Note: the PDK is modified. The flow below ran on IHP SG13G2 with a modified .lib file, in which the cells' delays, pin capacitances and power were randomly rescaled. The results are therefore not those of the original IHP SG13G2. The other PDK files (.lef, .gds, wire RC) are unchanged.

`src/rtl/vga_timing_ctrl.sv`:
```
// VGA raster timing on clk_50 using a derived 25 MHz pixel strobe.
// Requests each pixel one pixel ahead and registers the returned value onto the DAC outputs.
module vga_timing_ctrl #(
    parameter int H_ACTIVE = 640,
    parameter int H_FP     = 16,
    parameter int H_SYNC   = 96,
    parameter int H_BP     = 48,
    parameter int V_ACTIVE = 480,
    parameter int V_FP     = 10,
    parameter int V_SYNC   = 2,
    parameter int V_BP     = 33,
    parameter bit SYNC_POL = 1'b0
) (
    input  logic        clk_50,
    input  logic        reset_n,
    input  logic        enable,
    input  logic [11:0] px_data,
    output logic        pix_ce,
    output logic        px_req,
    output logic [9:0]  px_x,
    output logic [9:0]  px_y,
    output logic        hsync,
    output logic        vsync,
    output logic        active,
    output logic [11:0] rgb,
    output logic        frame_start
);
    localparam int H_TOTAL = H_ACTIVE + H_FP + H_SYNC + H_BP;
    localparam int V_TOTAL = V_ACTIVE + V_FP + V_SYNC + V_BP;

    // 11-bit compare constants so a 1024-wide region end does not wrap
    localparam logic [9:0]  H_LAST = 10'(H_TOTAL - 1);
    localparam logic [9:0]  V_LAST = 10'(V_TOTAL - 1);
    localparam logic [10:0] H_VIS  = 11'(H_ACTIVE);
    localparam logic [10:0] V_VIS  = 11'(V_ACTIVE);
    localparam logic [10:0] HS_BEG = 11'(H_ACTIVE + H_FP);
    localparam logic [10:0] HS_END = 11'(H_ACTIVE + H_FP + H_SYNC);
    localparam logic [10:0] VS_BEG = 11'(V_ACTIVE + V_FP);
    localparam logic [10:0] VS_END = 11'(V_ACTIVE + V_FP + V_SYNC);

    logic       run;
    logic       h_wrap;
    logic       v_wrap;
    logic [9:0] h_nxt;
    logic [9:0] v_nxt;
    logic       vis_nxt;
    logic       hs_on;
    logic       vs_on;

    always_comb begin
        h_wrap  = (px_x == H_LAST);
        v_wrap  = (px_y == V_LAST);
        h_nxt   = h_wrap ? 10'd0 : px_x + 10'd1;
        v_nxt   = px_y;
        if (h_wrap) begin
            v_nxt = v_wrap ? 10'd0 : px_y + 10'd1;
        end
        vis_nxt = ({1'b0, h_nxt} < H_VIS) && ({1'b0, v_nxt} < V_VIS);
        hs_on   = ({1'b0, px_x} >= HS_BEG) && ({1'b0, px_x} < HS_END);
        vs_on   = ({1'b0, px_y} >= VS_BEG) && ({1'b0, px_y} < VS_END);
    end

    always_ff @(posedge clk_50) begin
        if (!reset_n) begin
            pix_ce      <= 1'b0;
            run         <= 1'b0;
            px_x        <= 10'd0;
            px_y        <= 10'd0;
            px_req      <= 1'b0;
            hsync       <= ~SYNC_POL;
            vsync       <= ~SYNC_POL;
            active      <= 1'b0;
            rgb         <= 12'd0;
            frame_start <= 1'b0;
        end else begin
            pix_ce      <= ~pix_ce;
            frame_start <= 1'b0;
            if (pix_ce) begin
                run <= enable;
                if (!run) begin
                    // parked: (0,0) is always visible, so the request follows enable
                    px_x   <= 10'd0;
                    px_y   <= 10'd0;
                    px_req <= enable;
                    hsync  <= ~SYNC_POL;
                    vsync  <= ~SYNC_POL;
                    active <= 1'b0;
                    rgb    <= 12'd0;
                end else begin
                    px_x        <= h_nxt;
                    px_y        <= v_nxt;
                    px_req      <= enable & vis_nxt;
                    frame_start <= h_wrap & v_wrap;
                    active      <= px_req;
                    rgb         <= px_req ? px_data : 12'd0;
                    hsync       <= hs_on ? SYNC_POL : ~SYNC_POL;
                    vsync       <= vs_on ? SYNC_POL : ~SYNC_POL;
                end
            end
        end
    end
endmodule
```
`config.mk`:
```
export PLATFORM = ihp-sg13g2
export DESIGN_NAME = vga_timing_ctrl
export DESIGN_NICKNAME = d
export VERILOG_FILES = /design/src/rtl/vga_timing_ctrl.sv
export SDC_FILE = /design/constraint.sdc
export NUM_CORES = 1
export LEC_CHECK = 0
export BUFFER_PORTS_ARGS = -buffer_cell sg13g2_buf_2
export CAP_MARGIN = 20
export CELL_PAD_IN_SITES_DETAIL_PLACEMENT = 1
export CELL_PAD_IN_SITES_GLOBAL_PLACEMENT = 2
export CORE_MARGIN = 25
export CORE_UTILIZATION = 35
export DETAILED_ROUTE_END_ITERATION = 10
export LIB_FILES = /design/modified/sg13g2_stdcell_typ_1p20V_25C.lib
export PLACE_DENSITY_LB_ADDON = 0.1
export SYNTH_ARGS = -nofsm -noshare
export SYNTH_HDL_FRONTEND = slang
export SYNTH_SLANG_ARGS = --single-unit
```
`constraint.sdc`:
```
create_clock -name clk_50 -period 1 [get_ports clk_50]
set_input_delay 0.1 -clock clk_50 [delete_from_list [all_inputs] [get_ports clk_50]]
set_output_delay 0.1 -clock clk_50 [all_outputs]
set_load 0.05 [all_outputs]
```
`ihp-sg13g2_excerpts/config.mk`:
```
# Excerpt of ihp-sg13g2/config.mk
# The design's config.mk overrides what is set with ?=.
export DONT_USE_CELLS += \
sg13g2_lgcp_1 \
sg13g2_sighold \
sg13g2_slgcp_1 \
sg13g2_dfrbp_2
export IO_PLACER_V ?= Metal2
export IO_PLACER_H ?= Metal3
export MIN_ROUTING_LAYER    ?= Metal2
export MAX_ROUTING_LAYER    ?= Metal5
```
`ihp-sg13g2_excerpts/tech.lef`:
```
# Excerpt of ihp-sg13g2/lef/sg13g2_tech.lef
LAYER Metal2
  TYPE ROUTING ;
  DIRECTION VERTICAL ;
  PITCH 0.48 ;
  WIDTH 0.20 ;
END Metal2
LAYER Metal3
  TYPE ROUTING ;
  DIRECTION HORIZONTAL ;
  PITCH 0.42 ;
  WIDTH 0.20 ;
END Metal3
LAYER Metal4
  TYPE ROUTING ;
  DIRECTION VERTICAL ;
  PITCH 0.48 ;
  WIDTH 0.20 ;
END Metal4
LAYER Metal5
  TYPE ROUTING ;
  DIRECTION HORIZONTAL ;
  PITCH 0.42 ;
  WIDTH 0.20 ;
END Metal5
# Excerpt of ihp-sg13g2/lef/sg13g2_stdcell.lef
SITE CoreSite
  CLASS CORE ;
  SIZE 0.48 BY 3.78 ;
END CoreSite
```
`ihp-sg13g2_excerpts/setRC.tcl`:
```
# Excerpt of ihp-sg13g2/setRC.tcl
# kohm/um and pF/um, for estimates until the routed wires are extracted.
set_layer_rc -layer Metal2 -resistance 2.53519E-03 -capacitance 1.69121E-04
set_layer_rc -layer Metal3 -resistance 1.54329E-03 -capacitance 1.82832E-04
set_layer_rc -layer Metal4 -resistance 6.31424E-04 -capacitance 1.66454E-04
set_layer_rc -layer Metal5 -resistance 6.84051E-04 -capacitance 8.57431E-05
set_wire_rc -signal -resistance 2.07259E-03 -capacitance 1.73072E-04
set_wire_rc -clock -resistance 2.48603E-03 -capacitance 1.44812E-04
```
`ihp-sg13g2_excerpts/modified/cells.lib`:
```
/* modified .lib: these are not the original PDK's values */
/* Excerpt of the modified library that the flow read. It holds, for a selection of cell families,
   the type with the most instances after synthesis of the first run. It also covers part of the
   worst setup path after synthesis of the first run. Delay tables are given for some arcs of that
   path, cut to the rows and columns near its slews and loads. The other tables are samples, cut to
   their first index points. Everything else is left out. */
/* /design/modified/sg13g2_stdcell_typ_1p20V_25C.lib (modified) */
library (sg13g2_stdcell_typ_1p20V_25C) {
  delay_model : table_lookup;
  capacitive_load_unit (1,pf);
  leakage_power_unit : "1pW";
  time_unit : "1ns";
  voltage_unit : "1V";
  input_threshold_pct_fall : 50;
  input_threshold_pct_rise : 50;
  nom_voltage : 1.2;
  output_threshold_pct_fall : 50;
  output_threshold_pct_rise : 50;
  slew_lower_threshold_pct_fall : 20;
  slew_lower_threshold_pct_rise : 20;
  slew_upper_threshold_pct_fall : 80;
  slew_upper_threshold_pct_rise : 80;
  power_lut_template (POWER_7x7ds1) {
    variable_1 : input_transition_time;
    variable_2 : total_output_net_capacitance;
  }
  lu_table_template (TIMING_DELAY_7x7ds1) {
    variable_1 : input_net_transition;
    variable_2 : total_output_net_capacitance;
  }
  power_lut_template (passive_POWER_7x1ds1) {
    variable_1 : input_transition_time;
  }
  cell (sg13g2_a21oi_1) {
    area : 9.072;
    pin (Y) {
      direction : "output";
      function : "!((A1*A2)+B1)";
      timing () {
        related_pin : "A2";
        timing_sense : negative_unate;
        timing_type : combinational;
        cell_rise (TIMING_DELAY_7x7ds1) {
          index_1 ("0.0186, 0.0966");
          index_2 ("0.001, 0.0234");
          values ( \
            "0.0439564, 0.149161", \
            "0.0664996, 0.17571" \
          );
        }
      }
    }
    pin (A1) {
      direction : "input";
      capacitance : 0.00301392;
      rise_capacitance : 0.00298592;
      fall_capacitance : 0.00304192;
    }
    pin (A2) {
      direction : "input";
      capacitance : 0.00304949;
      rise_capacitance : 0.00309582;
      fall_capacitance : 0.00300316;
    }
    pin (B1) {
      direction : "input";
      capacitance : 0.00287829;
      rise_capacitance : 0.0029488;
      fall_capacitance : 0.00280779;
    }
  }
  cell (sg13g2_a22oi_1) {
    area : 10.8486;
    cell_leakage_power : 87.485;
    pin (Y) {
      direction : "output";
      function : "!((A1*A2)+(B1*B2))";
      internal_power () {
        related_pin : "B2";
        rise_power (POWER_7x7ds1) {
          index_1 ("0.0186, 0.0966, 0.174");
          index_2 ("0.001, 0.0234");
          values ( \
            "0.00267612, 0.00292882", \
            "0.00240226, 0.00269498", \
            "0.00245646, 0.00267491" \
          );
        }
      }
    }
    pin (A1) {
      direction : "input";
      capacitance : 0.00310361;
      rise_capacitance : 0.00308057;
      fall_capacitance : 0.00312665;
    }
    pin (A2) {
      direction : "input";
      capacitance : 0.00309569;
      rise_capacitance : 0.00314706;
      fall_capacitance : 0.00304433;
    }
    pin (B1) {
      direction : "input";
      capacitance : 0.00303787;
      rise_capacitance : 0.00317505;
      fall_capacitance : 0.0029007;
    }
    pin (B2) {
      direction : "input";
      capacitance : 0.00301539;
      rise_capacitance : 0.00307879;
      fall_capacitance : 0.002952;
    }
  }
  cell (sg13g2_and2_1) {
    area : 9.072;
    cell_leakage_power : 81.1899;
    pin (X) {
      direction : "output";
      function : "(A*B)";
      timing () {
        related_pin : "A";
        timing_sense : positive_unate;
        timing_type : combinational;
        cell_rise (TIMING_DELAY_7x7ds1) {
          index_1 ("0.0186, 0.0966, 0.174");
          index_2 ("0.001, 0.0234");
          values ( \
            "0.052375, 0.106715", \
            "0.0778049, 0.132914", \
            "0.0944927, 0.150254" \
          );
        }
      }
    }
    pin (A) {
      direction : "input";
      capacitance : 0.00269511;
      rise_capacitance : 0.00269703;
      fall_capacitance : 0.00269318;
    }
    pin (B) {
      direction : "input";
      capacitance : 0.00268829;
      rise_capacitance : 0.00274487;
      fall_capacitance : 0.0026317;
    }
  }
  cell (sg13g2_buf_1) {
    area : 7.2576;
    cell_leakage_power : 100.388;
    pin (X) {
      direction : "output";
      function : "A";
      timing () {
        related_pin : "A";
        timing_sense : positive_unate;
        timing_type : combinational;
        cell_rise (TIMING_DELAY_7x7ds1) {
          index_1 ("0.0186, 0.0966, 0.174");
          index_2 ("0.001, 0.0234, 0.039");
          values ( \
            "0.0392637, 0.0910989, 0.125524", \
            "0.0655497, 0.11789, 0.152371", \
            "0.0819925, 0.134915, 0.169331" \
          );
        }
      }
    }
    pin (A) {
      direction : "input";
      capacitance : 0.00210495;
      rise_capacitance : 0.00213224;
      fall_capacitance : 0.00207767;
    }
  }
  cell (sg13g2_dfrbpq_1) {
    area : 48.9888;
    cell_leakage_power : 290.994;
    pin (Q) {
      direction : "output";
      function : "IQ";
      timing () {
        related_pin : "CLK";
        timing_sense : non_unate;
        timing_type : rising_edge;
        cell_rise (TIMING_DELAY_7x7ds1) {
          index_1 ("0.0186, 0.0966, 0.174");
          index_2 ("0.039, 0.0648, 0.108");
          values ( \
            "0.201303, 0.255924, 0.346776", \
            "0.230382, 0.284731, 0.375643", \
            "0.24979, 0.304131, 0.395015" \
          );
        }
      }
    }
    pin (CLK) {
      direction : "input";
      capacitance : 0.00276968;
      rise_capacitance : 0.00296935;
      fall_capacitance : 0.00253673;
      internal_power () {
        rise_power (passive_POWER_7x1ds1) {
          index_1 ("0.0186, 0.0966");
          values ( \
            "0.0114887, 0.0110869" \
          );
        }
      }
    }
    pin (D) {
      direction : "input";
      capacitance : 0.00141962;
      rise_capacitance : 0.00140953;
      fall_capacitance : 0.00142972;
    }
    pin (RESET_B) {
      direction : "input";
      capacitance : 0.00508666;
      rise_capacitance : 0.00509659;
      fall_capacitance : 0.00507838;
    }
    ff (IQ,IQN) {
      clear : "RESET_B'";
      clocked_on : "CLK";
      next_state : "D";
    }
  }
  cell (sg13g2_inv_1) {
    area : 5.4432;
    cell_leakage_power : 41.5821;
    pin (Y) {
      direction : "output";
      function : "!(A)";
      timing () {
        related_pin : "A";
        timing_sense : negative_unate;
        timing_type : combinational;
        cell_rise (TIMING_DELAY_7x7ds1) {
          index_1 ("0.0186, 0.0966");
          index_2 ("0.001, 0.0234");
          values ( \
            "0.0195365, 0.0806521", \
            "0.0378417, 0.12101" \
          );
        }
      }
    }
    pin (A) {
      direction : "input";
      capacitance : 0.0031542;
      rise_capacitance : 0.00321112;
      fall_capacitance : 0.00309728;
    }
  }
  cell (sg13g2_mux2_1) {
    area : 18.144;
    cell_leakage_power : 145.34;
    pin (X) {
      direction : "output";
      function : "(!S*A0)+(S*A1)";
      timing () {
        related_pin : "A0";
        timing_sense : positive_unate;
        timing_type : combinational;
        cell_rise (TIMING_DELAY_7x7ds1) {
          index_1 ("0.0186, 0.0966");
          index_2 ("0.001, 0.0234");
          values ( \
            "0.0629876, 0.119291", \
            "0.0913016, 0.14787" \
          );
        }
      }
    }
    pin (A0) {
      direction : "input";
      capacitance : 0.00269713;
      rise_capacitance : 0.00273832;
      fall_capacitance : 0.00265594;
    }
    pin (A1) {
      direction : "input";
      capacitance : 0.00279807;
      rise_capacitance : 0.00283909;
      fall_capacitance : 0.00275705;
    }
    pin (S) {
      direction : "input";
      capacitance : 0.0048988;
      rise_capacitance : 0.00494369;
      fall_capacitance : 0.00485391;
    }
  }
  cell (sg13g2_nand2_1) {
    area : 7.2576;
    cell_leakage_power : 90.9951;
    pin (Y) {
      direction : "output";
      function : "!(A*B)";
    }
    pin (A) {
      direction : "input";
      capacitance : 0.00253962;
      rise_capacitance : 0.00257632;
      fall_capacitance : 0.00250291;
    }
    pin (B) {
      direction : "input";
      capacitance : 0.00262075;
      rise_capacitance : 0.00272451;
      fall_capacitance : 0.00251698;
    }
  }
  cell (sg13g2_nand4_1) {
    area : 10.8864;
    pin (Y) {
      direction : "output";
      function : "!(A*B*C*D)";
      timing () {
        related_pin : "C";
        timing_sense : negative_unate;
        timing_type : combinational;
        cell_fall (TIMING_DELAY_7x7ds1) {
          index_1 ("0.0186, 0.0966, 0.174, 0.3294, 0.6408");
          index_2 ("0.001, 0.0234");
          values ( \
            "0.0657275, 0.213405", \
            "0.0870172, 0.238295", \
            "0.101893, 0.259931", \
            "0.123867, 0.298793", \
            "0.153421, 0.365042" \
          );
        }
      }
    }
    pin (A) {
      direction : "input";
      capacitance : 0.00252651;
      rise_capacitance : 0.00255417;
      fall_capacitance : 0.00249883;
    }
    pin (B) {
      direction : "input";
      capacitance : 0.0026491;
      rise_capacitance : 0.00273414;
      fall_capacitance : 0.00256405;
    }
    pin (C) {
      direction : "input";
      capacitance : 0.00266558;
      rise_capacitance : 0.00276181;
      fall_capacitance : 0.00256935;
    }
    pin (D) {
      direction : "input";
      capacitance : 0.00263942;
      rise_capacitance : 0.00274672;
      fall_capacitance : 0.00253213;
    }
  }
  cell (sg13g2_nor2_1) {
    area : 7.2576;
    cell_leakage_power : 83.7527;
    pin (Y) {
      direction : "output";
      function : "!(A+B)";
      internal_power () {
        related_pin : "B";
        rise_power (POWER_7x7ds1) {
          index_1 ("0.0186, 0.0966, 0.174");
          index_2 ("0.001, 0.0234");
          values ( \
            "0.00227585, 0.00270153", \
            "0.00219086, 0.00244346", \
            "0.00234786, 0.00242092" \
          );
        }
      }
    }
    pin (A) {
      direction : "input";
      capacitance : 0.00349678;
      rise_capacitance : 0.00346401;
      fall_capacitance : 0.00352956;
    }
    pin (B) {
      direction : "input";
      capacitance : 0.00335692;
      rise_capacitance : 0.00344169;
      fall_capacitance : 0.00327214;
    }
  }
  cell (sg13g2_nor4_1) {
    area : 10.8864;
    pin (Y) {
      direction : "output";
      function : "!(A+B+C+D)";
      timing () {
        related_pin : "B";
        timing_sense : negative_unate;
        timing_type : combinational;
        cell_rise (TIMING_DELAY_7x7ds1) {
          index_1 ("0.0186, 0.0966, 0.174");
          index_2 ("0.001, 0.0234");
          values ( \
            "0.0921076, 0.313587", \
            "0.112909, 0.335409", \
            "0.12682, 0.352842" \
          );
        }
      }
    }
    pin (A) {
      direction : "input";
      capacitance : 0.00343476;
      rise_capacitance : 0.00339526;
      fall_capacitance : 0.00347425;
    }
    pin (B) {
      direction : "input";
      capacitance : 0.00345345;
      rise_capacitance : 0.00344295;
      fall_capacitance : 0.00346394;
    }
    pin (C) {
      direction : "input";
      capacitance : 0.00341818;
      rise_capacitance : 0.0034341;
      fall_capacitance : 0.00340225;
    }
    pin (D) {
      direction : "input";
      capacitance : 0.00325748;
      rise_capacitance : 0.00336313;
      fall_capacitance : 0.00315184;
    }
  }
  cell (sg13g2_o21ai_1) {
    area : 9.072;
    cell_leakage_power : 84.8488;
    pin (Y) {
      direction : "output";
      function : "!((A1+A2)*B1)";
      timing () {
        related_pin : "A1";
        timing_sense : negative_unate;
        timing_type : combinational;
        cell_rise (TIMING_DELAY_7x7ds1) {
          index_1 ("0.0186, 0.0966");
          index_2 ("0.001, 0.0234, 0.039");
          values ( \
            "0.0421101, 0.140885, 0.20852", \
            "0.0600694, 0.1613, 0.229113" \
          );
        }
      }
    }
    pin (A1) {
      direction : "input";
      capacitance : 0.0032704;
      rise_capacitance : 0.00336025;
      fall_capacitance : 0.00318055;
    }
    pin (A2) {
      direction : "input";
      capacitance : 0.00324038;
      rise_capacitance : 0.00342171;
      fall_capacitance : 0.00305905;
    }
    pin (B1) {
      direction : "input";
      capacitance : 0.00311334;
      rise_capacitance : 0.00320063;
      fall_capacitance : 0.00302605;
    }
  }
  cell (sg13g2_or3_1) {
    area : 12.7008;
    cell_leakage_power : 90.223;
    pin (X) {
      direction : "output";
      function : "(A+B+C)";
      timing () {
        related_pin : "A";
        timing_sense : positive_unate;
        timing_type : combinational;
        cell_rise (TIMING_DELAY_7x7ds1) {
          index_1 ("0.0186, 0.0966");
          index_2 ("0.001, 0.0234");
          values ( \
            "0.0516451, 0.105758", \
            "0.0843536, 0.138782" \
          );
        }
      }
    }
    pin (A) {
      direction : "input";
      capacitance : 0.00293148;
      rise_capacitance : 0.00294344;
      fall_capacitance : 0.00291954;
    }
    pin (B) {
      direction : "input";
      capacitance : 0.00285622;
      rise_capacitance : 0.00289775;
      fall_capacitance : 0.00281469;
    }
    pin (C) {
      direction : "input";
      capacitance : 0.00271548;
      rise_capacitance : 0.00282431;
      fall_capacitance : 0.00260666;
    }
  }
  cell (sg13g2_tiehi) {
    area : 7.2576;
    cell_leakage_power : 33.6783;
    pin (L_HI) {
      direction : "output";
      function : "1";
    }
  }
  cell (sg13g2_xnor2_1) {
    area : 14.5152;
    cell_leakage_power : 216.191;
    pin (Y) {
      direction : "output";
      function : "!(A^B)";
      timing () {
        related_pin : "B";
        timing_sense : non_unate;
        timing_type : combinational;
        cell_rise (TIMING_DELAY_7x7ds1) {
          index_1 ("0.0966, 0.174");
          index_2 ("0.001, 0.0234");
          values ( \
            "0.0633688, 0.181627", \
            "0.0782772, 0.210417" \
          );
        }
      }
    }
    pin (A) {
      direction : "input";
      capacitance : 0.00500339;
      rise_capacitance : 0.00503293;
      fall_capacitance : 0.00497385;
    }
    pin (B) {
      direction : "input";
      capacitance : 0.0045286;
      rise_capacitance : 0.00454755;
      fall_capacitance : 0.00450964;
    }
  }
}
```
The following results are with the modified .lib, not the original.
======== The excerpt's cells in the synthesized netlist of the first run ========
cells by type
  cell                           number  total area (µm²)
  dfrbpq_1                       39      1910.6
  nor2_1                         22      159.7
  a22oi_1                        21      227.8
  inv_1                          21      114.3
  nand2_1                        17      123.4
  o21ai_1                        14      127.0
  a21oi_1                        11      99.8
  and2_1                         7       63.5
  nand4_1                        6       65.3
  nor4_1                         6       65.3
  buf_1                          6       43.5
  mux2_1                         5       90.7
  xnor2_1                        2       29.0
  or3_1                          2       25.4
  tiehi                          1       7.3
  types not in the excerpt (18)  56      633.2
  total                          236     3785.9

======== Slew, load and delay along the worst setup path after synthesis of the first run ========
No wires, ideal clock.
launch
  kind .................................... register to register
  launch clock arrival .................... 0.0000 ns
arc by arc
  cell      arc     transitions  input slew (ns)  fanout  output load (pF)  cell delay (ns)  arrival at the output (ns)
  dfrbpq_1  CLK->Q  rise->rise   0.0000           7       0.0665            0.2527           0.2527
  nand2_1   A->Y    rise->fall   0.2098           7       0.0259            0.1872           0.4399
  nor4_1    B->Y    fall->rise   0.1525           3       0.0082            0.1956           0.6356
  nand4_1   C->Y    rise->fall   0.1755           1       0.0045            0.1269           0.7625
  xnor2_1   B->Y    fall->rise   0.0974           2       0.0055            0.0873           0.8498
  nand4_1   C->Y    rise->fall   0.0786           1       0.0030            0.0956           0.9454
  a21oi_1   A2->Y   fall->rise   0.0695           1       0.0014            0.0606           1.0060
at the end point
  data arrival time ....................... 1.0060 ns
  required time ........................... 0.9071 ns
  slack ................................... -0.0989 ns

The following results are with the modified .lib, not the original.
==> reports/summary.txt, run 1 <==
Commonest non-fill, non-tap cell in the layout = buf_2
Combinational family with the most area after synthesis = simple AND/OR/NAND/NOR gates
CTS tree = built
Rel. slew slack = 0.894
Max-fanout violation count = 0
Non-Filler Instances = 376
Vias = 2015
IO Port Bufs = 52
Pin count of the biggest net entering global routing = 9
CP Data Required Time = 1.08 ns
CP Capture Type = flip-flop
Status = finished, final reports clean
Area share of and/or/nand/nor cells after synthesis = 0.247
Max Cap Violations = 0
Mux cell area share after synthesis = 0.0292
Compound-cell area share of the yosys netlist = 0.141
RSZ-0062 raised after global routing = yes
1st-pass router iterations = 4
Drc violations = 0
Initial Util = 0.360
Hold Buf Count CTS = 0
Clk slew on worst S/H paths = 0.04 ns
Sw Share = 0.161
Vias in the first global route = 2219
First-pass GRT wire length = 15.1 mm
Global route overflow = 0
Die ar. = 23700 um^2
Final wirelength = 9.78 mm
Synthesized flop and latch total = 39
Final hold violation count = 0
Final period util = 0.980
Synthesized instance count = 236
Nets = 386
Maximum vdd drop = 0.00642 V
H-Tree Depth = 3
Clock power frac = 0.251
Xor and xnor area share after synthesis = 0.00767
Worst EP arrival = 1.06 ns
Via/cell ratio = 5.36
Area of the multi-input gates = 1630 um^2
Top Ports = 53
CTS root buffer = buf_4
Well Taps = 0
Synth Flop Type = dfrbpq_1
Hold Path Class = in2reg
Clock tree buffer depth = 2
Placer Congestion = 0.486
Final Skew = 0.00623 ns
Worst-margin pin slew = 0.265 ns
Final Total Pwr = 3.16 mW
Startpoint class of the critical path = flip-flop
Worst Path Max Fanout = 6
Reg power frac = 0.698
Comb pwr share = 0.051
Psw = 0.510 mW
Antenna cells = 0
Final core occ = 0.473
Static leakage = 203 nW
Initial antenna violation count = 0
Shortest period the worst path allows = 0.980 ns
Clock Latency Late Sink = 0.17 ns
DP Cell Count = 355
Die height = 154 um
WL Metal4 = 76 um
GRT Util Overall = 0.0572
Initial DRC Count = 130
Mean area per synthesized cell = 16.0 um^2
Final ANT Viol Nets = 0
Layout area overhead = 31.5%
Sequential share of the synthesized area = 0.505
Fillers = 775
CP Class = reg2reg
Final setup fails = 0
Num CTS Buffers = 9
Pwr dens = 634 nW/um^2
Most frequent cells in the layout = buf_2 (58), buf_1 (46), tiehi (39)
Synth cell types = 33
Max-slew violations = 0
Core footprint = 10500 um^2
Fmax achieved = 1.02 GHz
Die width = 154 um
YS warnings = 1
Internal = 2.65 mW
DPL Wire Length = 7.84 mm
WL Metal2 = 5.48 mm
Synthesized area = 3790 um^2
Routed length per placed instance = 26.0 um
Num rows = 27
Metal3 WL = 4.23 mm
Proportion of layout cells with a drive suffix above 1 = 0.231
TritonCTS sink count = 39
Register area = 1930 um^2
## metrics by stage
stage	hold WS, ns	cell area [um^2]	setup TNS, ns	setup slack, ns
after floorplan	0.187	4080	0	0.00232
after global placement	0.227	4740	0	0.0385
after detailed placement	0.230	4740	0	0.0349
after CTS	0.0623	4920	0	0.0262
after global routing	0.0581	4980	-0.106	-0.0511
final	0.0726	4980	0	0.0201
## layer usage
metal	vias up	track usage	share of wire
Metal3	23	0.0883	0.43
Metal5	-	0	0
Metal4	0	0	0.0078
Metal2	897	0.147	0.56
Metal1	1095	-	-
## logic make-up (layout without fill, tap and decap cells)
family	after synthesis	in the layout
other cells	1	39
compound gates	52	52
mux	6	6
simple gates	102	102
flops	39	39
buf+inv	34	136
xor+xnor	2	2
## flip-flops by register name, indices dropped and copies added, names as in the netlist
name	flops
rgb	12
px_x	10
px_y	10
active	1
frame_start	1
hsync	1
pix_ce	1
px_req	1
run	1
vsync	1
## worst max-delay path: stages (launching register included)
cell,delay (ns)
dfrbpq_2,0.17
nand4_1,0.12
buf_1,0.09
nor4_1,0.10
and2_2,0.13
nand4_1,0.11
mux2_1,0.12
o21ai_1,0.05
## path summary, 6_finish.rpt
kind / cells after the start / slack [ns] / endpoint / start
max: 7 / 0.02 / px_y[8]$_SDFFE_PN0P_ / px_y[0]$_SDFFE_PN0P_
min: 3 / 0.07 / rgb[11]$_SDFFE_PN0P_ / px_data[11]
max reg2reg: 7 / 0.02 / px_y[8]$_SDFFE_PN0P_ / px_y[0]$_SDFFE_PN0P_
min reg2reg: 2 / 0.24 / hsync$_SDFFE_PN1P_ / hsync$_SDFFE_PN1P_
## synthesized netlist by cell type (all sizes together) (4+ instances only)
cell type  number  area [um^2]
and2            7         63.5
buf            13          147
nand4           6         65.3
and3            4         50.8
nand2          17          123
a22oi          21          228
dfrbpq         39         1910
nor3           13          118
nor4            7         87.1
nor2b           4         36.3
mux2            6          111
nand3          11         99.8
inv            21          114
a21o            5         63.5
o21ai          14          127
nor2           23          171
a21oi          11         99.8
## power groups by stage
stage	clock, mW	sequential, mW	combinational (mW)
detailed placement	0	2.23	0.157
finish	0.792	2.20	0.160
CTS	0.817	2.20	0.158
floorplan	0	2.24	0.0782
global route	0.886	2.20	0.180
global placement	0	2.23	0.156
## area by class of cell
cell class              count  share of cell area
clock buffers              15              0.0350
clock inverters             1             0.00109
inverters                  21              0.0230
multi-input cells         162               0.328
flip-flops and latches     39               0.387
tie cells                  39              0.0569
repair buffers             99               0.169
## what timing repair did
| action | CTS | global route |
|---|---|---|
| gates resized for setup | 0 | 7 |
| endpoints found under the setup margin | 0 | 8 |
| setup buffers | 0 | 5 |
(Power assumes the default switching activity.)
==> run 2: changes to the inputs <==
Settings changed: MAX_ROUTING_LAYER from default to Metal4.
The following results are with the modified .lib, not the original.
==> reports/summary.txt, run 2 (same netlist as run 1, synthesis figures left out) <==
Pwr dens = 634 nW/um^2 (about the same)
TritonCTS sink count = 39 (unchanged)
Placer Congestion = 0.598 (was 0.486)
Max FFs per register = 12 (unchanged)
Critical R2R Launch = px_x[6]$_SDFFE_PN0P_ (was px_y[0]$_SDFFE_PN0P_)
Final period util = 0.955 (was 0.980)
CP Class = reg2reg (unchanged)
1st-pass router iterations = 4 (unchanged)
Worst-margin pin slew = 0.266 ns (was 0.265 ns)
Well Taps = 0 (unchanged)
Pin count of the biggest net entering global routing = 9 (unchanged)
Initial DRC Count = 113 (was 130)
Core footprint = 10500 um^2 (unchanged)
End of the worst hold path = rgb[11]$_SDFFE_PN0P_ (unchanged)
CTS root buffer = buf_4 (unchanged)
Status = finished, final reports clean (unchanged)
Final Skew = 0.00622 ns (was 0.00623 ns)
Commonest non-fill, non-tap cell in the layout = buf_2 (unchanged)
Static leakage = 203 nW (about the same)
WL Metal4 = 84 um (was 76 um)
RSZ-0062 raised after global routing = yes (unchanged)
Worst Reg-to-Reg Cells = 6 (was 7)
Worst EP arrival = 1.03 ns (was 1.06 ns)
Initial Util = 0.360 (unchanged)
H-Tree Depth = 3 (unchanged)
Max Cap Violations = 0 (unchanged)
Antenna cells = 0 (unchanged)
Largest regs = rgb (12), px_x (10), px_y (10) (unchanged)
Worst Path Max Fanout = 7 (was 6)
Vias in the first global route = 2240 (was 2219)
Max-slew violations = 0 (unchanged)
Clk slew on worst S/H paths = 0.03 ns (was 0.04 ns)
Largest Register = rgb (unchanged)
Rel. slew slack = 0.894 (about the same)
Maximum vdd drop = 0.00643 V (was 0.00642 V)
Hold Buf Count CTS = 0 (unchanged)
Final Total Pwr = 3.16 mW (about the same)
Hold Crit Start = px_data[11] (unchanged)
Final wirelength = 9.83 mm (was 9.78 mm)
Most frequent cells in the layout = buf_2 (58), buf_1 (47), tiehi (39) (was buf_2 (58), buf_1 (46), tiehi (39))
Die width = 154 um (unchanged)
Final ANT Viol Nets = 0 (unchanged)
Hold path cells = 3 (unchanged)
Hold Path Class = in2reg (unchanged)
Via/cell ratio = 5.35 (was 5.36)
IO Port Bufs = 52 (unchanged)
Shortest period the worst path allows = 0.955 ns (was 0.980 ns)
Initial antenna violation count = 0 (unchanged)
Global route overflow = 0 (unchanged)
CTS tree = built (unchanged)
Fmax achieved = 1.05 GHz (was 1.02 GHz)
Proportion of layout cells with a drive suffix above 1 = 0.225 (was 0.231)
Vias = 2016 (was 2015)
DPL Wire Length = 7.84 mm (unchanged)
Clock tree buffer depth = 2 (unchanged)
Reg2reg end = px_y[9]$_SDFFE_PN0P_ (was px_y[8]$_SDFFE_PN0P_)
CP Capture Type = flip-flop (unchanged)
Final hold violation count = 0 (unchanged)
WL Metal2 = 5.52 mm (was 5.48 mm)
Num rows = 27 (unchanged)
CP max stage delay = 0.19 ns (was 0.17 ns)
Routed length per placed instance = 26.1 um (was 26.0 um)
First-pass GRT wire length = 15.1 mm (about the same)
Crit-path slowest cell = dfrbpq_1 (was dfrbpq_2)
Reg2reg setup slack = 0.04 ns (was 0.02 ns)
Die height = 154 um (unchanged)
Max-fanout violation count = 0 (unchanged)
GRT Util Overall = 0.0793 (was 0.0572)
CP most frequent cell = nand4_1 (unchanged)
Layout area overhead = 31.5% (unchanged)
Clock Latency Late Sink = 0.18 ns (was 0.17 ns)
Num CTS Buffers = 9 (unchanged)
Fillers = 774 (was 775)
Metal3 WL = 4.22 mm (was 4.23 mm)
Drc violations = 0 (unchanged)
Final setup fails = 0 (unchanged)
Top Ports = 53 (unchanged)
CP Data Required Time = 1.08 ns (about the same)
Nets = 387 (was 386)
Startpoint class of the critical path = flip-flop (unchanged)
Setup TNS = 0 ns (unchanged)
Die ar. = 23700 um^2 (unchanged)
Worst path cell trace = nor4_2, buf_1, nand4_1, xnor2_1, nand4_1, a21oi_1 (was nand4_1, buf_1, nor4_1, and2_2, nand4_1, mux2_1, o21ai_1)
## run 2: cell types whose count changed in the layout (fill, tap and decap cells not counted), sizes merged
cell / previous run / this run
buf: 114 / 115
## run 2: how the worst max path moves through the flow
stage / start / to / cells past startpoint
finish: px_x[6]$_SDFFE_PN0P_ / px_y[9]$_SDFFE_PN0P_ / 6
global route: px_x[9]$_SDFFE_PN0P_ / px_y[9]$_SDFFE_PN0P_ / 7
CTS: px_x[0]$_SDFFE_PN0P_ / px_y[9]$_SDFFE_PN0P_ / 6
detailed placement: px_x[0]$_SDFFE_PN0P_ / px_y[9]$_SDFFE_PN0P_ / 6
global placement: px_x[1]$_SDFFE_PN0P_ / px_y[9]$_SDFFE_PN0P_ / 6
floorplan: px_x[8]$_SDFFE_PN0P_ / px_y[0]$_SDFFE_PN0P_ / 6
## run 2: cell type report
type | count | area (um^2) | share of cell area
Inverter | 21 | 114 | 0.0230
Sequential cell | 39 | 1930 | 0.387
Clock inverter | 1 | 5.44 | 0.00109
Tie cell | 39 | 283 | 0.0569
Timing Repair Buffer | 100 | 847 | 0.170
Clock buffer | 15 | 174 | 0.0350
Multi-Input combinational cell | 162 | 1630 | 0.327
## run 2: worst max-delay path, delay by kind of cell (launching register included)
family | cells | cell delay (ns)
buffers and inverters | 1 | 0.10
and+or+nand+nor | 3 | 0.38
AOI/OAI and AO/OA | 1 | 0.08
DFF | 1 | 0.19
xor gates and xnor gates | 1 | 0.11
## run 2: power breakdown
part           internal (mW)  switching, mW  total [mW]
Sequential              2.20        0.00651        2.20
Combinational         0.0511          0.110       0.161
Clock                  0.399          0.395       0.794
## run 2: per-stage QoR
stage                     setup slack, ns  std cells  hold WS [ns]   util  instance area [um^2]
after floorplan                   0.00232        274         0.187      -                  4080
after detailed placement           0.0349        355         0.230  0.450                  4740
after CTS                          0.0262        371        0.0623  0.467                  4920
after global routing              -0.0394        377        0.0578  0.473                  4980
final                              0.0448        377        0.0700  0.473                  4980
after global placement             0.0385        355         0.227  0.450                  4740
## run 2: repair_timing
| action | 4_1_cts | 5_1_grt |
|---|---|---|
| setup buffers | 0 | 6 |
| endpoints found under the hold margin | 0 | 0 |
| setup endpoints to repair | 0 | 8 |
| resized for setup | 0 | 5 |
## run 2: layer usage
metal / part of all wire / vias to the layer above / track usage
Metal5: 0 / - / -
Metal4: 0.0085 / 0 / 0
Metal3: 0.43 / 13 / 0.0883
Metal2: 0.56 / 908 / 0.147
Metal1: - / 1095 / -
==> run 3: changes to the inputs <==
Settings changed: CORE_MARGIN 25 to 20, PLACE_DENSITY from default to 0.9, PLACE_DENSITY_LB_ADDON 0.1 to default.
The following results are with the modified .lib, not the original.
==> reports/summary.txt, run 3 (same netlist as run 1, synthesis figures left out) <==
Status = finished, violations left (was finished, final reports clean)
Failing checks = setup timing
Num CTS Buffers = 9 (unchanged)
Vias = 2138 (was 2016)
Layout area overhead = 34.5% (was 31.5%)
Fillers = 739 (was 774)
Setup TNS = -0.120 ns (was 0 ns)
Worst EP arrival = 1.15 ns (was 1.03 ns)
Max-fanout violation count = 0 (unchanged)
Fin Hold WS = 0.0608 ns (was 0.0700 ns)
IO Port Bufs = 52 (unchanged)
Final period util = 1.06 (was 0.955)
H-Tree Depth = 3 (unchanged)
Nets = 400 (was 387)
First-pass GRT wire length = 14.4 mm (was 15.1 mm)
Placer Congestion = 0.629 (was 0.598)
Max-slew violations = 0 (unchanged)
TritonCTS sink count = 39 (unchanged)
Final ANT Viol Nets = 0 (unchanged)
CTS tree = built (unchanged)
Well Taps = 0 (unchanged)
WL Metal4 = 241 um (was 84 um)
Final Skew = 0.00854 ns (was 0.00622 ns)
Hold Path Class = in2reg (unchanged)
Vias in the first global route = 2100 (was 2240)
Clk slew on worst S/H paths = 0.04 ns (was 0.03 ns)
CP Class = reg2reg (unchanged)
CTS root buffer = buf_4 (unchanged)
Clock tree buffer depth = 2 (unchanged)
Final setup fails = 2 (was 0)
Highest Signal Layer = Metal4 (unchanged)
WL Metal2 = 5.26 mm (was 5.52 mm)
Buffers & Inverters on Critical Path = 1 (unchanged)
Die height = 144 um (was 154 um)
DP Cell Count = 347 (was 355)
Die width = 144 um (was 154 um)
Final core occ = 0.500 (was 0.473)
Max FFs per register = 12 (unchanged)
Shortest period the worst path allows = 1.06 ns (was 0.955 ns)
Proportion of layout cells with a drive suffix above 1 = 0.223 (was 0.225)
Final hold violation count = 0 (unchanged)
CP Data Required Time = 1.09 ns (was 1.08 ns)
Num rows = 26 (was 27)
DPL Wire Length = 7.30 mm (was 7.84 mm)
Register area = 1930 um^2 (unchanged)
Final wirelength = 9.77 mm (was 9.83 mm)
Startpoint class of the critical path = flip-flop (unchanged)
Initial antenna violation count = 0 (unchanged)
CP Capture Type = flip-flop (unchanged)
GRT Util Overall = 0.0869 (was 0.0793)
Initial DRC Count = 86 (was 113)
Largest Register = rgb (unchanged)
Core footprint = 10200 um^2 (was 10500 um^2)
Clock Latency Late Sink = 0.18 ns (about the same)
Global route overflow = 0 (unchanged)
Die ar. = 20700 um^2 (was 23700 um^2)
Crit-path slowest cell = nand4_1 (was dfrbpq_1)
Worst setup path startpoint = px_y[0]$_SDFFE_PN0P_ (was px_x[6]$_SDFFE_PN0P_)
Critical R2R Launch = px_y[0]$_SDFFE_PN0P_ (was px_x[6]$_SDFFE_PN0P_)
Hold Crit Start = px_data[6] (was px_data[11])
CP max stage delay = 0.19 ns (about the same)
Rel. slew slack = 0.929 (was 0.894)
CP most frequent cell = nand4_1 (unchanged)
Largest delay share family, worst path = simple AND/OR/NAND/NOR gates (unchanged)
Final Total Pwr = 3.13 mW (was 3.16 mW)
Max Cap Violations = 0 (unchanged)
Area of the multi-input gates = 1660 um^2 (was 1630 um^2)
Non-Filler Instances = 390 (was 377)
Hold Buf Count CTS = 0 (unchanged)
Worst-margin pin slew = 0.177 ns (was 0.266 ns)
Static leakage = 186 nW (was 203 nW)
Maximum vdd drop = 0.00519 V (was 0.00643 V)
Metal3 WL = 4.26 mm (was 4.22 mm)
Routed length per placed instance = 25.0 um (was 26.1 um)
Fmax achieved = 0.942 GHz (was 1.05 GHz)
Pin count of the biggest net entering global routing = 9 (unchanged)
1st-pass router iterations = 4 (unchanged)
Antenna cells = 0 (unchanged)
RSZ-0062 raised after global routing = yes (unchanged)
Most frequent cells in the layout = buf_1 (61), buf_2 (57), tiehi (39) (was buf_2 (58), buf_1 (47), tiehi (39))
Initial Util = 0.372 (was 0.360)
Setup WS post-layout = -0.0612 ns (was 0.0448 ns)
Drc violations = 0 (unchanged)
Worst path cell trace = nand4_1, buf_2, nor4_2, nand4_1, xnor2_1, nand4_1, a21oi_1 (was nor4_2, buf_1, nand4_1, xnor2_1, nand4_1, a21oi_1)
Via/cell ratio = 5.48 (was 5.35)
Top Ports = 53 (unchanged)
Worst Path Max Fanout = 5 (was 7)
Largest regs = rgb (12), px_x (10), px_y (10) (unchanged)
Commonest non-fill, non-tap cell in the layout = buf_1 (was buf_2)
Pwr dens = 616 nW/um^2 (was 634 nW/um^2)
[run 3: report_power, final]
group / switching (mW) / internal (mW) / total [mW]
Clock: 0.385 / 0.398 / 0.783
Sequential: 0.0100 / 2.20 / 2.21
Combinational: 0.100 / 0.0436 / 0.144
Total: 0.495 / 2.64 / 3.13
[run 3: area by class of cell]
| cell class | instances | area share |
|---|---|---|
| sequential | 39 | 0.378 |
| multi-input combinational | 162 | 0.325 |
| timing repair buffer | 113 | 0.183 |
| tie | 39 | 0.0556 |
| clock buffer | 15 | 0.0342 |
| inverter | 21 | 0.0225 |
| clock inverter | 1 | 0.00107 |
[run 3: through the flow]
stage / area [um^2] / worst slack (ns)
after detailed placement: 4650 / 0.00894
after global placement: 4650 / 0.0439
after CTS: 4850 / 0.0101
after global routing: 5090 / -0.0994
final: 5090 / -0.0612
after floorplan: 4080 / 0.00232
[run 3: path summary, 6_finish.rpt]
check                               to  slack [ns]  depth (start not counted)
hold reg to reg     hsync$_SDFFE_PN1P_        0.24                          2
setup reg to reg  px_y[9]$_SDFFE_PN0P_       -0.06                          7
hold / removal     rgb[6]$_SDFFE_PN0P_        0.06                          3
setup / recovery  px_y[9]$_SDFFE_PN0P_       -0.06                          7
[run 3: worst min-delay path, delay by kind of cell]
kind | cells | cell delay, ns
AOI/OAI and AO/OA | 1 | 0.04
buffers and inverters | 2 | 0.07
[run 3: repair_timing]
action / CTS / global route
pin swaps: 1 / 11
gates resized for setup: 1 / 7
endpoints found under the hold margin: 0 / 0
endpoints found under the setup margin: 2 / 10
setup buffers: 1 / 26
[run 3: per-layer routing]
metal,track usage,vias up
Metal1,-,1131
Metal2,0.157,971
Metal3,0.0980,36
Metal4,0.00242,0
Metal5,-,-
